File: config.mk
export PLATFORM = asap7
export DESIGN_NAME = l2_req_out_noc_tx
export DESIGN_NICKNAME = d
export VERILOG_FILES = /design/src/rtl/l2_req_out_noc_tx.sv
export SDC_FILE = /design/constraint.sdc
export NUM_CORES = 1
export LEC_CHECK = 0
export ABC_AREA = 1
export BUFFER_PORTS_ARGS = -buffer_cell BUFx4_ASAP7_75t_R
export CAP_MARGIN = 20
export CORE_MARGIN = 1.2
export CORE_UTILIZATION = 56
export CORNER = WC
export CTS_CLUSTER_SIZE = 14
export DETAILED_ROUTE_END_ITERATION = 6
export GPL_TIMING_DRIVEN = 0
export PLACE_DENSITY = 0.82
export SYNTH_ARGS = -nofsm -noshare
export SYNTH_HDL_FRONTEND = slang
export SYNTH_SLANG_ARGS = --single-unit
File: constraint.sdc
# times in ps, capacitances in fF
create_clock -name clk -period 549 [get_ports clk]
set_input_delay 54.9 -clock clk [delete_from_list [all_inputs] [get_ports clk]]
set_output_delay 54.9 -clock clk [all_outputs]
set_load 0.5 [all_outputs]
File: src/rtl/l2_req_out_noc_tx.sv
// ---------------------------------------------------------------------------
// l2_req_out_noc_tx
//
// Purpose:
//   Downstream stage of the L2 core. Takes one outgoing coherence request per
//   handshake and serializes it onto the request NoC plane. The first flit is
//   a header. It is followed by one data flit for each word whose mask bit is
//   set, sent in ascending word order. Unmasked words are never sent.
//
// Ports:
//   clk, rst                 clock, asynchronous active-low reset
//   l2_req_out_valid/ready   request handshake from the L2 core
//   l2_req_out_coh_msg       coherence message
//   l2_req_out_hprot         hprot bit
//   l2_req_out_addr          line address
//   l2_req_out_word_mask     words targeted or carried
//   l2_req_out_line          line data, word i at [i*WORD_W +: WORD_W]
//   l2_req_out_has_data      message carries data words
//   l2_req_out_dest          destination tile
//   noc_flit_valid/ready     flit handshake toward the NoC
//   noc_flit                 {head, tail, payload}
//   busy                     a message is in flight
// ---------------------------------------------------------------------------
module l2_req_out_noc_tx #(
    parameter int LINE_ADDR_W    = 28,
    parameter int WORD_W         = 64,
    parameter int WORDS_PER_LINE = 4,
    parameter int MSG_W          = 5,
    parameter int DEST_W         = 4
) (
    input  logic                             clk,
    input  logic                             rst,
    input  logic                             l2_req_out_valid,
    output logic                             l2_req_out_ready,
    input  logic [MSG_W-1:0]                 l2_req_out_coh_msg,
    input  logic                             l2_req_out_hprot,
    input  logic [LINE_ADDR_W-1:0]           l2_req_out_addr,
    input  logic [WORDS_PER_LINE-1:0]        l2_req_out_word_mask,
    input  logic [WORD_W*WORDS_PER_LINE-1:0] l2_req_out_line,
    input  logic                             l2_req_out_has_data,
    input  logic [DEST_W-1:0]                l2_req_out_dest,
    output logic                             noc_flit_valid,
    input  logic                             noc_flit_ready,
    output logic [WORD_W+1:0]                noc_flit,
    output logic                             busy
);

    typedef enum logic [1:0] {
        IDLE = 2'd0,
        HEAD = 2'd1,
        DATA = 2'd2
    } state_t;

    localparam logic [WORDS_PER_LINE-1:0] MASK_ONE = WORDS_PER_LINE'(1);

    state_t                             state_q, state_d;
    logic [DEST_W-1:0]                  dest_q, dest_d;
    logic [MSG_W-1:0]                   msg_q, msg_d;
    logic                               hprot_q, hprot_d;
    logic [LINE_ADDR_W-1:0]             addr_q, addr_d;
    logic [WORDS_PER_LINE-1:0]          mask_q, mask_d;
    logic [WORD_W*WORDS_PER_LINE-1:0]   line_q, line_d;
    logic [WORDS_PER_LINE-1:0]          rem_q, rem_d;

    logic                               is_tail;
    logic                               flit_hs;
    logic                               tail_hs;
    logic                               accept;
    logic [WORDS_PER_LINE-1:0]          low_bit;
    logic [WORD_W-1:0]                  header;
    logic [WORD_W-1:0]                  data_word;
    logic                               head_bit;
    logic [WORD_W-1:0]                  payload;

    // State and capture registers. Reset abandons any message in flight.
    always_ff @(posedge clk or negedge rst) begin
        if (!rst) begin
            state_q <= IDLE;
            dest_q  <= '0;
            msg_q   <= '0;
            hprot_q <= 1'b0;
            addr_q  <= '0;
            mask_q  <= '0;
            line_q  <= '0;
            rem_q   <= '0;
        end else begin
            state_q <= state_d;
            dest_q  <= dest_d;
            msg_q   <= msg_d;
            hprot_q <= hprot_d;
            addr_q  <= addr_d;
            mask_q  <= mask_d;
            line_q  <= line_d;
            rem_q   <= rem_d;
        end
    end

    // Tail detection and the handshakes that drive the state machine. The
    // core sees ready in the same cycle the tail flit leaves, so a new request
    // goes straight to HEAD without an idle bubble.
    always_comb begin
        low_bit = rem_q & (~rem_q + MASK_ONE);
        is_tail = 1'b0;
        if (state_q == HEAD) begin
            is_tail = (rem_q == '0);
        end else if (state_q == DATA) begin
            is_tail = ((rem_q & (rem_q - MASK_ONE)) == '0);
        end
        flit_hs          = noc_flit_valid & noc_flit_ready;
        tail_hs          = flit_hs & is_tail;
        l2_req_out_ready = (state_q == IDLE) | tail_hs;
        accept           = l2_req_out_valid & l2_req_out_ready;
    end

    // Next-state logic. A fresh capture takes priority over clearing the
    // bit of a DATA word that completes the previous message.
    always_comb begin
        state_d = state_q;
        dest_d  = dest_q;
        msg_d   = msg_q;
        hprot_d = hprot_q;
        addr_d  = addr_q;
        mask_d  = mask_q;
        line_d  = line_q;
        rem_d   = rem_q;
        case (state_q)
            IDLE: begin
                if (accept) begin
                    state_d = HEAD;
                end
            end
            HEAD, DATA: begin
                if (flit_hs) begin
                    if (is_tail) begin
                        state_d = accept ? HEAD : IDLE;
                    end else begin
                        state_d = DATA;
                    end
                    if (state_q == DATA) begin
                        rem_d = rem_q & ~low_bit;
                    end
                end
            end
            default: state_d = IDLE;
        endcase
        if (accept) begin
            dest_d  = l2_req_out_dest;
            msg_d   = l2_req_out_coh_msg;
            hprot_d = l2_req_out_hprot;
            addr_d  = l2_req_out_addr;
            mask_d  = l2_req_out_word_mask;
            line_d  = l2_req_out_line;
            rem_d   = l2_req_out_has_data ? l2_req_out_word_mask : '0;
        end
    end

    // Flit assembly. Everything comes from registers, so the flit holds
    // steady while the NoC stalls. The downward scan leaves the lowest
    // pending word selected.
    always_comb begin
        header = '0;
        header[WORD_W-1 -: DEST_W]                          = dest_q;
        header[WORD_W-DEST_W-1 -: MSG_W]                    = msg_q;
        header[WORD_W-DEST_W-MSG_W-1]                       = hprot_q;
        header[WORD_W-DEST_W-MSG_W-2 -: WORDS_PER_LINE]     = mask_q;
        header[LINE_ADDR_W-1:0]                             = addr_q;

        data_word = '0;
        for (int i = WORDS_PER_LINE - 1; i >= 0; i--) begin
            if (rem_q[i]) begin
                data_word = line_q[i*WORD_W +: WORD_W];
            end
        end

        noc_flit_valid = (state_q != IDLE);
        busy           = (state_q != IDLE);
        head_bit       = (state_q == HEAD);
        payload        = '0;
        if (state_q == HEAD) begin
            payload = header;
        end else if (state_q == DATA) begin
            payload = data_word;
        end
        noc_flit = noc_flit_valid ? {head_bit, is_tail, payload} : '0;
    end

endmodule

==> results_dict.tcl, run 1 <==
set metrics [dict create \
    io-pin-count 372 \
    io_buffer_count 370 \
    start_util 0.568 \
    post_synth.cell_area_avg_um2 0.160 \
    dp.cells 2292 \
    dpl_worst_slack_ps -52.0 \
    max-clock-path-buffers 3 \
    error_line "[ERROR DPL-0033] detailed placement checks failed during check placement." \
    die-width_um 22.8 \
    std_cell_rows 75 \
    outcome "stopped before the end" \
    post_synthesis_cell_area_um2 234 \
    fp.dieH_um 22.8 \
    yosysWarnings 1 \
    numClockSinks 304 \
    synth_top_area_frac 0.492 \
    synth.yosys.seq_area_share 0.492 \
    grt_max_degree 94 \
    cts_buffers 40 \
    post_synth_inst_count 1466 \
    synth_area_leaders "DFFASRHQNx1 49%, OAI21x1 15%, NAND2x1 13%, AOI221x1 3.7%, OA22x2 2.6%" \
    detailed_place.area_um2 291 \
    cts_htree_levels 2 \
    cts.root.buffer_cell "BUFx4" \
    netlist.top_cell.by_area "DFFASRHQNx1" \
    postGrtWorstEndpoint "noc_flit[63]" \
    synth.lib_cells_used.distinct 21 \
    endpoint_type "output port" \
    synth_seq_cells 304 \
    gp_congestion 0.587 \
    dp_hpwl_mm 4.99 \
    failed_stage "global routing" \
]
## Yosys cell counts
master       number
TIEHIx1           1
OAI21x1         303
BUFx12f           2
OAI22x1          42
BUFx2            59
OA21x2           23
NOR3x1            1
DFFASRHQNx1     304
AOI221x1         42
NAND3x1           5
BUFx6f           24
BUFx3            35
NAND2x1         341
OA22x2           42
INVx1           119
AO221x1          22
OR2x2            22
AOI21x1          27
AND2x2            2
NOR2x1            7
AO21x1           43
## stage by stage
stage	hold slack, ps	utilization
floorplan	26.7	-
global placement	79.7	0.702
detailed placement	65.5	0.706
CTS	-52.8	0.833
## timing repair
item	CTS
gates cloned	8
hold buffers	478
endpoints found under the hold margin	536
setup buffers	19
pin swaps	42
setup endpoints to repair	88
## cells by family after synthesis
family                 Yosys count  synth area share
buffers and inverters          239            0.0709
other                            1          0.000187
and+or+nand+nor                378             0.143
AOI/OAI and AO/OA              544             0.293
DFF                            304             0.492
==> run 2, diff against run 1 <==
--- a/config.mk
+++ b/config.mk
@@ -9,12 +9,11 @@
 export BUFFER_PORTS_ARGS = -buffer_cell BUFx4_ASAP7_75t_R
 export CAP_MARGIN = 20
 export CORE_MARGIN = 1.2
-export CORE_UTILIZATION = 56
+export CORE_UTILIZATION = 40
 export CORNER = WC
-export CTS_CLUSTER_SIZE = 14
 export DETAILED_ROUTE_END_ITERATION = 6
 export GPL_TIMING_DRIVEN = 0
-export PLACE_DENSITY = 0.82
+export PLACE_DENSITY_LB_ADDON = 0.15
 export SYNTH_ARGS = -nofsm -noshare
 export SYNTH_HDL_FRONTEND = slang
 export SYNTH_SLANG_ARGS = --single-unit
==> run 2 against run 1 <==
Compared with the run above: the flow now finishes, with violations (setup timing); synthesized cell count unchanged; synthesized area unchanged.
==> results_dict.tcl, run 2 <==
set metrics [dict create \
    gp_congestion 0.568 \
    final.fill_count 2802 \
    synth.lib_cells_used.distinct 21 \
    setup.worst_path.start_class "flip-flop" \
    grt_setup_unrepaired "true" \
    die-width_um 26.6 \
    synthArstFlopShare 1.00 \
    initialDrtViolationCount 369 \
    worst_ir_drop_vdd_mv 3.24 \
    io_buffer_count 370 \
    tritoncts "built" \
    ys.flop_type "DFFASRHQNx1" \
    min_path_type "input pin to flip-flop" \
    worst_slack_ps -17.9 \
    source_of_the_worst_hold_timing_path "l2_req_out_line[114]" \
    netlist.top_cell.by_area "DFFASRHQNx1" \
    outcome "finished, violations left" \
    cts.root.buffer_cell "BUFx8" \
    route.vias.total 20200 \
    synth_commonest_cells "341 x NAND2x1, 304 x DFFASRHQNx1, 303 x OAI21x1" \
    worstPathMaxFanout 6 \
    worst_r2r_endpoint "line_q[221]" \
    post-route-period-util 1.03 \
    drt-vias-per-instance 6.76 \
    dp.cells 2320 \
    max_cap_violations 0 \
    core_area_um2 580 \
    commonest_non_fill_non_tap_cells_in_the_layout "628 x BUFx2, 335 x NAND2x1, 332 x BUFx4" \
    numClockSinks 304 \
    total_overflow_reported_by_the_global_router 0 \
    clkLatencyLatePin_ps 127 \
    wirelength_mm 7.43 \
    cp_data_required_time_ps 494 \
    power.density_nw_per_um2 8930 \
    post_synth.cell_area_avg_um2 0.160 \
    total_die_area_um2 707 \
    post-route-drc-count 0 \
    final_common_cell "BUFx2" \
    holdWs_ps 6.52 \
    post_synth_inst_count 1466 \
    yosysMostFrequentCell "NAND2x1" \
    layoutNonFillerInstCount 2992 \
    synth_area_leaders "DFFASRHQNx1 49%, OAI21x1 15%, NAND2x1 13%, AOI221x1 3.7%, OA22x2 2.6%" \
    synth.yosys.seq_area_share 0.492 \
    crit-reg2reg-launch "rem_q[2]" \
    postRouteAntennaNets 0 \
    reg2regPathDepth 13 \
    nets 3105 \
    reg2reg_slack_ps -15 \
    antenna-diode-count 0 \
    grt.total_usage 0.121 \
    arrival_time_of_the_worst_setup_path_ps 512 \
    max_slew_margin 0.296 \
    post_synthesis_cell_area_um2 234 \
    dp_hpwl_mm 5.24 \
    fp.dieH_um 26.6 \
    hold_viol_final 0 \
    drtPass1Iterations 5 \
    cts_buffers 19 \
    largest_reg_flops 256 \
    failed_checks "setup timing" \
    criticalPathCategory "flip-flop to output port" \
    yosysWarnings 1 \
    critPathCaptureType "output port" \
    area.growth.synth_to_final_pct 53.4 \
    finalMaxSlewViolations 0 \
    grt_max_degree 89 \
    reg_top3 "line_q (256), addr_q (28), msg_q (5)" \
    transition_at_the_pin_with_the_smallest_max_transition_slack_ps 225 \
    grt_pass1_vias 18600 \
    synth_top_area_frac 0.492 \
    worst_hold_path.endpoint "line_q[114]" \
    whs_path_depth 4 \
    ratio_of_cells_with_drive_above_1_in_the_final_layout 0.451 \
    fin_crit_ps 567 \
    setup_viol_count_final 158 \
    std_cell_rows 89 \
    upper_clock_frequency_limit_ghz 1.76 \
    max-clock-path-buffers 3 \
    finClkSkew_ps 9.53 \
    path_clk_slew_ps 22 \
    global_route_wire_length_before_repair_mm 10.7 \
    io-pin-count 372 \
    registers.top_by_ff_count "line_q" \
    synth_seq_cells 304 \
    post_drt_wl_per_cell_um 2.48 \
    start_util 0.403 \
    cts_htree_levels 1 \
    total_leakage_power_uw 3.97 \
]
## run 2: cell counts after synthesis
Identical to the previous run, type by type.
## run 2: per-layer routing
layer | track usage | wire, um | vias up
M1 | - | - | 7297
M2 | 0.287 | 2730 | 11400
M3 | 0.247 | 3650 | 1331
M4 | 0.0307 | 763 | 249
M5 | 0.0258 | 286 | 0
M6 | 0 | 0 | 0
M7 | 0 | 0 | -
## run 2: critical path, stage by stage (launching register included)
cell	delay, ps
DFFASRHQNx1	92
BUFx6f	39
INVx8	14
NOR2x2	26
BUFx12f	40
BUFx6f	35
AOI221x1	24
OA22x2	42
OAI22x1	18
BUFx4	45
## run 2: worst max path at each step
stage / from / end / slack (ps)
floorplan: rem_q[0] / line_q[222] / 60
global placement: rem_q[2] / noc_flit[1] / -73
detailed placement: rem_q[2] / noc_flit[1] / -70
CTS: rem_q[2] / noc_flit[31] / -20
global route: rem_q[2] / noc_flit[42] / -36
finish: rem_q[2] / noc_flit[8] / -18
## run 2: logic make-up after synthesis
| family | Yosys count | synth area share |
|---|---|---|
| AO/OA/AOI/OAI | 544 | 0.293 |
| AND/OR/NAND/NOR | 378 | 0.143 |
| other | 1 | 0.000187 |
| buffers and inverters | 239 | 0.0709 |
| flip-flops | 304 | 0.492 |
## run 2: area by class of cell
cell class / count / area (um^2) / share of cell area
clock inverters: 4 / 0.379 / 0.00106
well taps: 178 / 5.19 / 0.0145
flip-flops and latches: 304 / 115 / 0.321
inverters: 119 / 5.44 / 0.0151
repair buffers: 1012 / 89.5 / 0.249
clock buffers: 29 / 7.09 / 0.0197
tie cells: 304 / 13.3 / 0.0370
multi-input cells: 922 / 103 / 0.286
plain buffers: 120 / 20.1 / 0.0561
## run 2: report_power, final
part / switching (uW) / internal, uW
sequential: 200 / 885
clock: 185 / 212
combinational: 869 / 850
## run 2: repair_timing
action                                 in CTS  in global routing
setup buffers                              12                 10
gates cloned                                5                 12
hold buffers                              475                125
pin swaps                                  28                 29
setup endpoints to repair                 189                361
endpoints found under the hold margin     376                 67
## run 2: through the flow
| step | TNS, ps | util | cell area, um^2 | total power (uW) | setup WS [ps] |
|---|---|---|---|---|---|
| floorplan | 0 | - | 247 | 2120 | 59.7 |
| global placement | -9262 | 0.500 | 290 | 2500 | -72.7 |
| detailed placement | -3410 | 0.503 | 292 | 2510 | -70.3 |
| CTS | -792 | 0.586 | 340 | 3050 | -19.9 |
| global route | -4395 | 0.619 | 359 | 3310 | -36.1 |
| finish | -1095 | 0.619 | 359 | 3210 | -17.9 |
(Power assumes the default switching activity.)
==> run 3, diff against run 2 <==
--- a/config.mk
+++ b/config.mk
@@ -8,8 +8,9 @@
 export ABC_AREA = 1
 export BUFFER_PORTS_ARGS = -buffer_cell BUFx4_ASAP7_75t_R
 export CAP_MARGIN = 20
+export CORE_ASPECT_RATIO = 0.5
 export CORE_MARGIN = 1.2
-export CORE_UTILIZATION = 40
+export CORE_UTILIZATION = 35
 export CORNER = WC
 export DETAILED_ROUTE_END_ITERATION = 6
 export GPL_TIMING_DRIVEN = 0
==> run 3 against run 2 <==
Compared with the run above: the run still ends with setup timing unresolved; flip-flop and latch count unchanged; critical path type is now flip-flop to flip-flop; combinational power is essentially flat; final cell count about the same; routed wire length fell by 0.13%; clock power is 3% lower; count of clock-buffer cells in the layout decreased by 3.
==> results_dict.tcl, run 3 (synthesis gave the netlist of run 2 again) <==
set metrics [dict create \
    grt_max_degree 89 \
    dp_hpwl_mm 5.24 \
    fin_crit_ps 568 \
    max_stage_delay_ps 93 \
    worstPathMaxFanout 13 \
    cp_data_required_time_ps 661 \
    worst_ir_drop_vdd_mv 3.21 \
    cts_htree_levels 1 \
    outcome "finished, violations left" \
    power.density_nw_per_um2 8930 \
    max_slew_margin 0.308 \
    setup.worst_path.start_class "flip-flop" \
    nets 3116 \
    max-clock-path-buffers 3 \
    p_sw_frac 0.394 \
    cts_buffers 18 \
    relative_contribution_of_combinational_cells_to_total_power 0.544 \
    p_switching_uw 1270 \
    share_clk_of_total_power 0.120 \
    postRouteAntennaNets 0 \
    max_cap_violations 0 \
    drt-vias-per-instance 6.66 \
    io_buffer_count 370 \
    dp.cells 2310 \
    post-route-period-util 1.04 \
    setup_viol_count_final 123 \
    post_drt_wl_per_cell_um 2.48 \
    cts.root.buffer_cell "BUFx8" \
    std_cell_rows 67 \
    finalCoreUtilization 0.546 \
    criticalPathCategory "flip-flop to flip-flop" \
    critPathCaptureType "flip-flop" \
    commonest_non_fill_non_tap_cells_in_the_layout "625 x BUFx2, 331 x NAND2x1, 315 x BUFx4" \
    finClkSkew_ps 11.1 \
    total_die_area_um2 806 \
    numClockSinks 304 \
    wirelength_mm 7.42 \
    total_leakage_power_uw 4.00 \
    die-width_um 39.0 \
    tritoncts "built" \
    layoutNonFillerInstCount 2991 \
    route.vias.total 19900 \
    start_util 0.354 \
    antenna-diode-count 0 \
    seq_power_share 0.336 \
    global_route_wire_length_before_repair_mm 10.5 \
    multiInputGateArea_um2 103 \
    dpl_worst_slack_ps -78.9 \
    register_area_um2 115 \
    upper_clock_frequency_limit_ghz 1.76 \
    ratio_of_cells_with_drive_above_1_in_the_final_layout 0.454 \
    holdWs_ps 1.85 \
    total_overflow_reported_by_the_global_router 0 \
    cell_internal_pwr_uw 1950 \
    drtPass1Iterations 4 \
    initialDrtViolationCount 344 \
    clkLatencyLatePin_ps 127 \
    arrival_time_of_the_worst_setup_path_ps 680 \
    gp_congestion 0.570 \
    grt.total_usage 0.105 \
    registers.top_by_ff_count "line_q" \
    path_clk_slew_ps 25 \
    final_common_cell "BUFx2" \
    area.growth.synth_to_final_pct 54.1 \
    min_path_type "input pin to flip-flop" \
    grt_setup_unrepaired "true" \
    crit_slowest_cell "DFFASRHQNx1" \
    core_area_um2 660 \
    grt_pass1_vias 18500 \
    transition_at_the_pin_with_the_smallest_max_transition_slack_ps 221 \
    fp.dieH_um 20.7 \
    largest_reg_flops 256 \
    reg_top3 "line_q (256), addr_q (28), msg_q (5)" \
    crit_chain "BUFx6f > BUFx3 > NAND3x2 > NOR2x1 > INVx1 > OAI21x1 > AOI21x1 > NOR2x2 > BUFx3 > BUFx10 > BUFx4 > NAND2x1 > OAI21x1" \
    finalMaxSlewViolations 0 \
    post-route-drc-count 0 \
    final.fill_count 3540 \
    failed_checks "setup timing" \
    worst_slack_ps -19.3 \
    io-pin-count 372 \
    hold_viol_final 0 \
]
## run 3: cell count changes in the layout (fill, tap and decap cells not counted), moves of 4 or more
| cell | before | now |
|---|---|---|
| BUFx4f | 50 | 81 |
| NAND2x1 | 335 | 331 |
| BUFx12f | 54 | 58 |
| NAND2x2 | 6 | 10 |
| BUFx4 | 332 | 315 |
| BUFx3 | 23 | 27 |
| BUFx6f | 43 | 36 |
## run 3: final timing paths
check                      cells after the start     endpoint                  from  slack (ps)
setup / recovery                              13  line_q[194]              rem_q[2]         -19
hold / removal                                 4  line_q[184]  l2_req_out_line[184]           2
setup reg to reg                              13  line_q[194]              rem_q[2]         -19
hold reg to reg                                1   line_q[41]            line_q[41]          80
max in group asynchronous                      6    line_q[9]                   rst         304
min in group asynchronous                      5   line_q[34]                   rst          16
## run 3: metrics by stage
stage | total power (uW) | instance area [um^2] | setup TNS, ps
after floorplan | 2120 | 247 | 0
after global placement | 2510 | 290 | -17280
after detailed placement | 2520 | 291 | -4125
after CTS | 3070 | 341 | -324
after global routing | 3340 | 361 | -4589
final | 3220 | 361 | -851
## run 3: cell type report
cell class | count | area share
Buffer | 119 | 0.0549
Timing Repair Buffer | 1024 | 0.254
Clock buffer | 26 | 0.0181
Inverter | 119 | 0.0151
Clock inverter | 4 | 0.00182
Sequential cell | 304 | 0.320
Tap cell | 168 | 0.0136
Multi-Input combinational cell | 923 | 0.286
Tie cell | 304 | 0.0369
## run 3: power by group through the flow
stage               Sequential [uW]  Combinational, uW  Clock [uW]
floorplan                      1070               1050           0
global placement               1090               1410           0
detailed placement             1090               1420           0
CTS                            1080               1600         390
global route                   1100               1830         405
finish                         1080               1750         386
## run 3: timing repair
| action | CTS | global route |
|---|---|---|
| pin swaps | 48 | 54 |
| endpoints found under the setup margin | 337 | 363 |
| cloned | 8 | 19 |
| setup buffers | 12 | 9 |
| hold buffers | 473 | 132 |
| hold endpoints to repair | 381 | 69 |
## run 3: worst max-delay path, delay by kind of cell, from the launching register on
kind	cells	cell delay (ps)
simple gates	4	123
flops	1	93
compound gates	3	74
buf+inv	6	252
## run 3: per-layer routing
layer | part of all wire | wire length [um] | vias to the layer above | track usage
M3 | 0.51 | 3800 | 1017 | 0.228
M5 | 0.054 | 403 | 2 | 0.0326
M4 | 0.062 | 463 | 350 | 0.0200
M6 | 0 | 0 | 0 | 0
M7 | 0 | 0 | - | 0
M1 | - | - | 7318 | -
M2 | 0.37 | 2750 | 11200 | 0.229
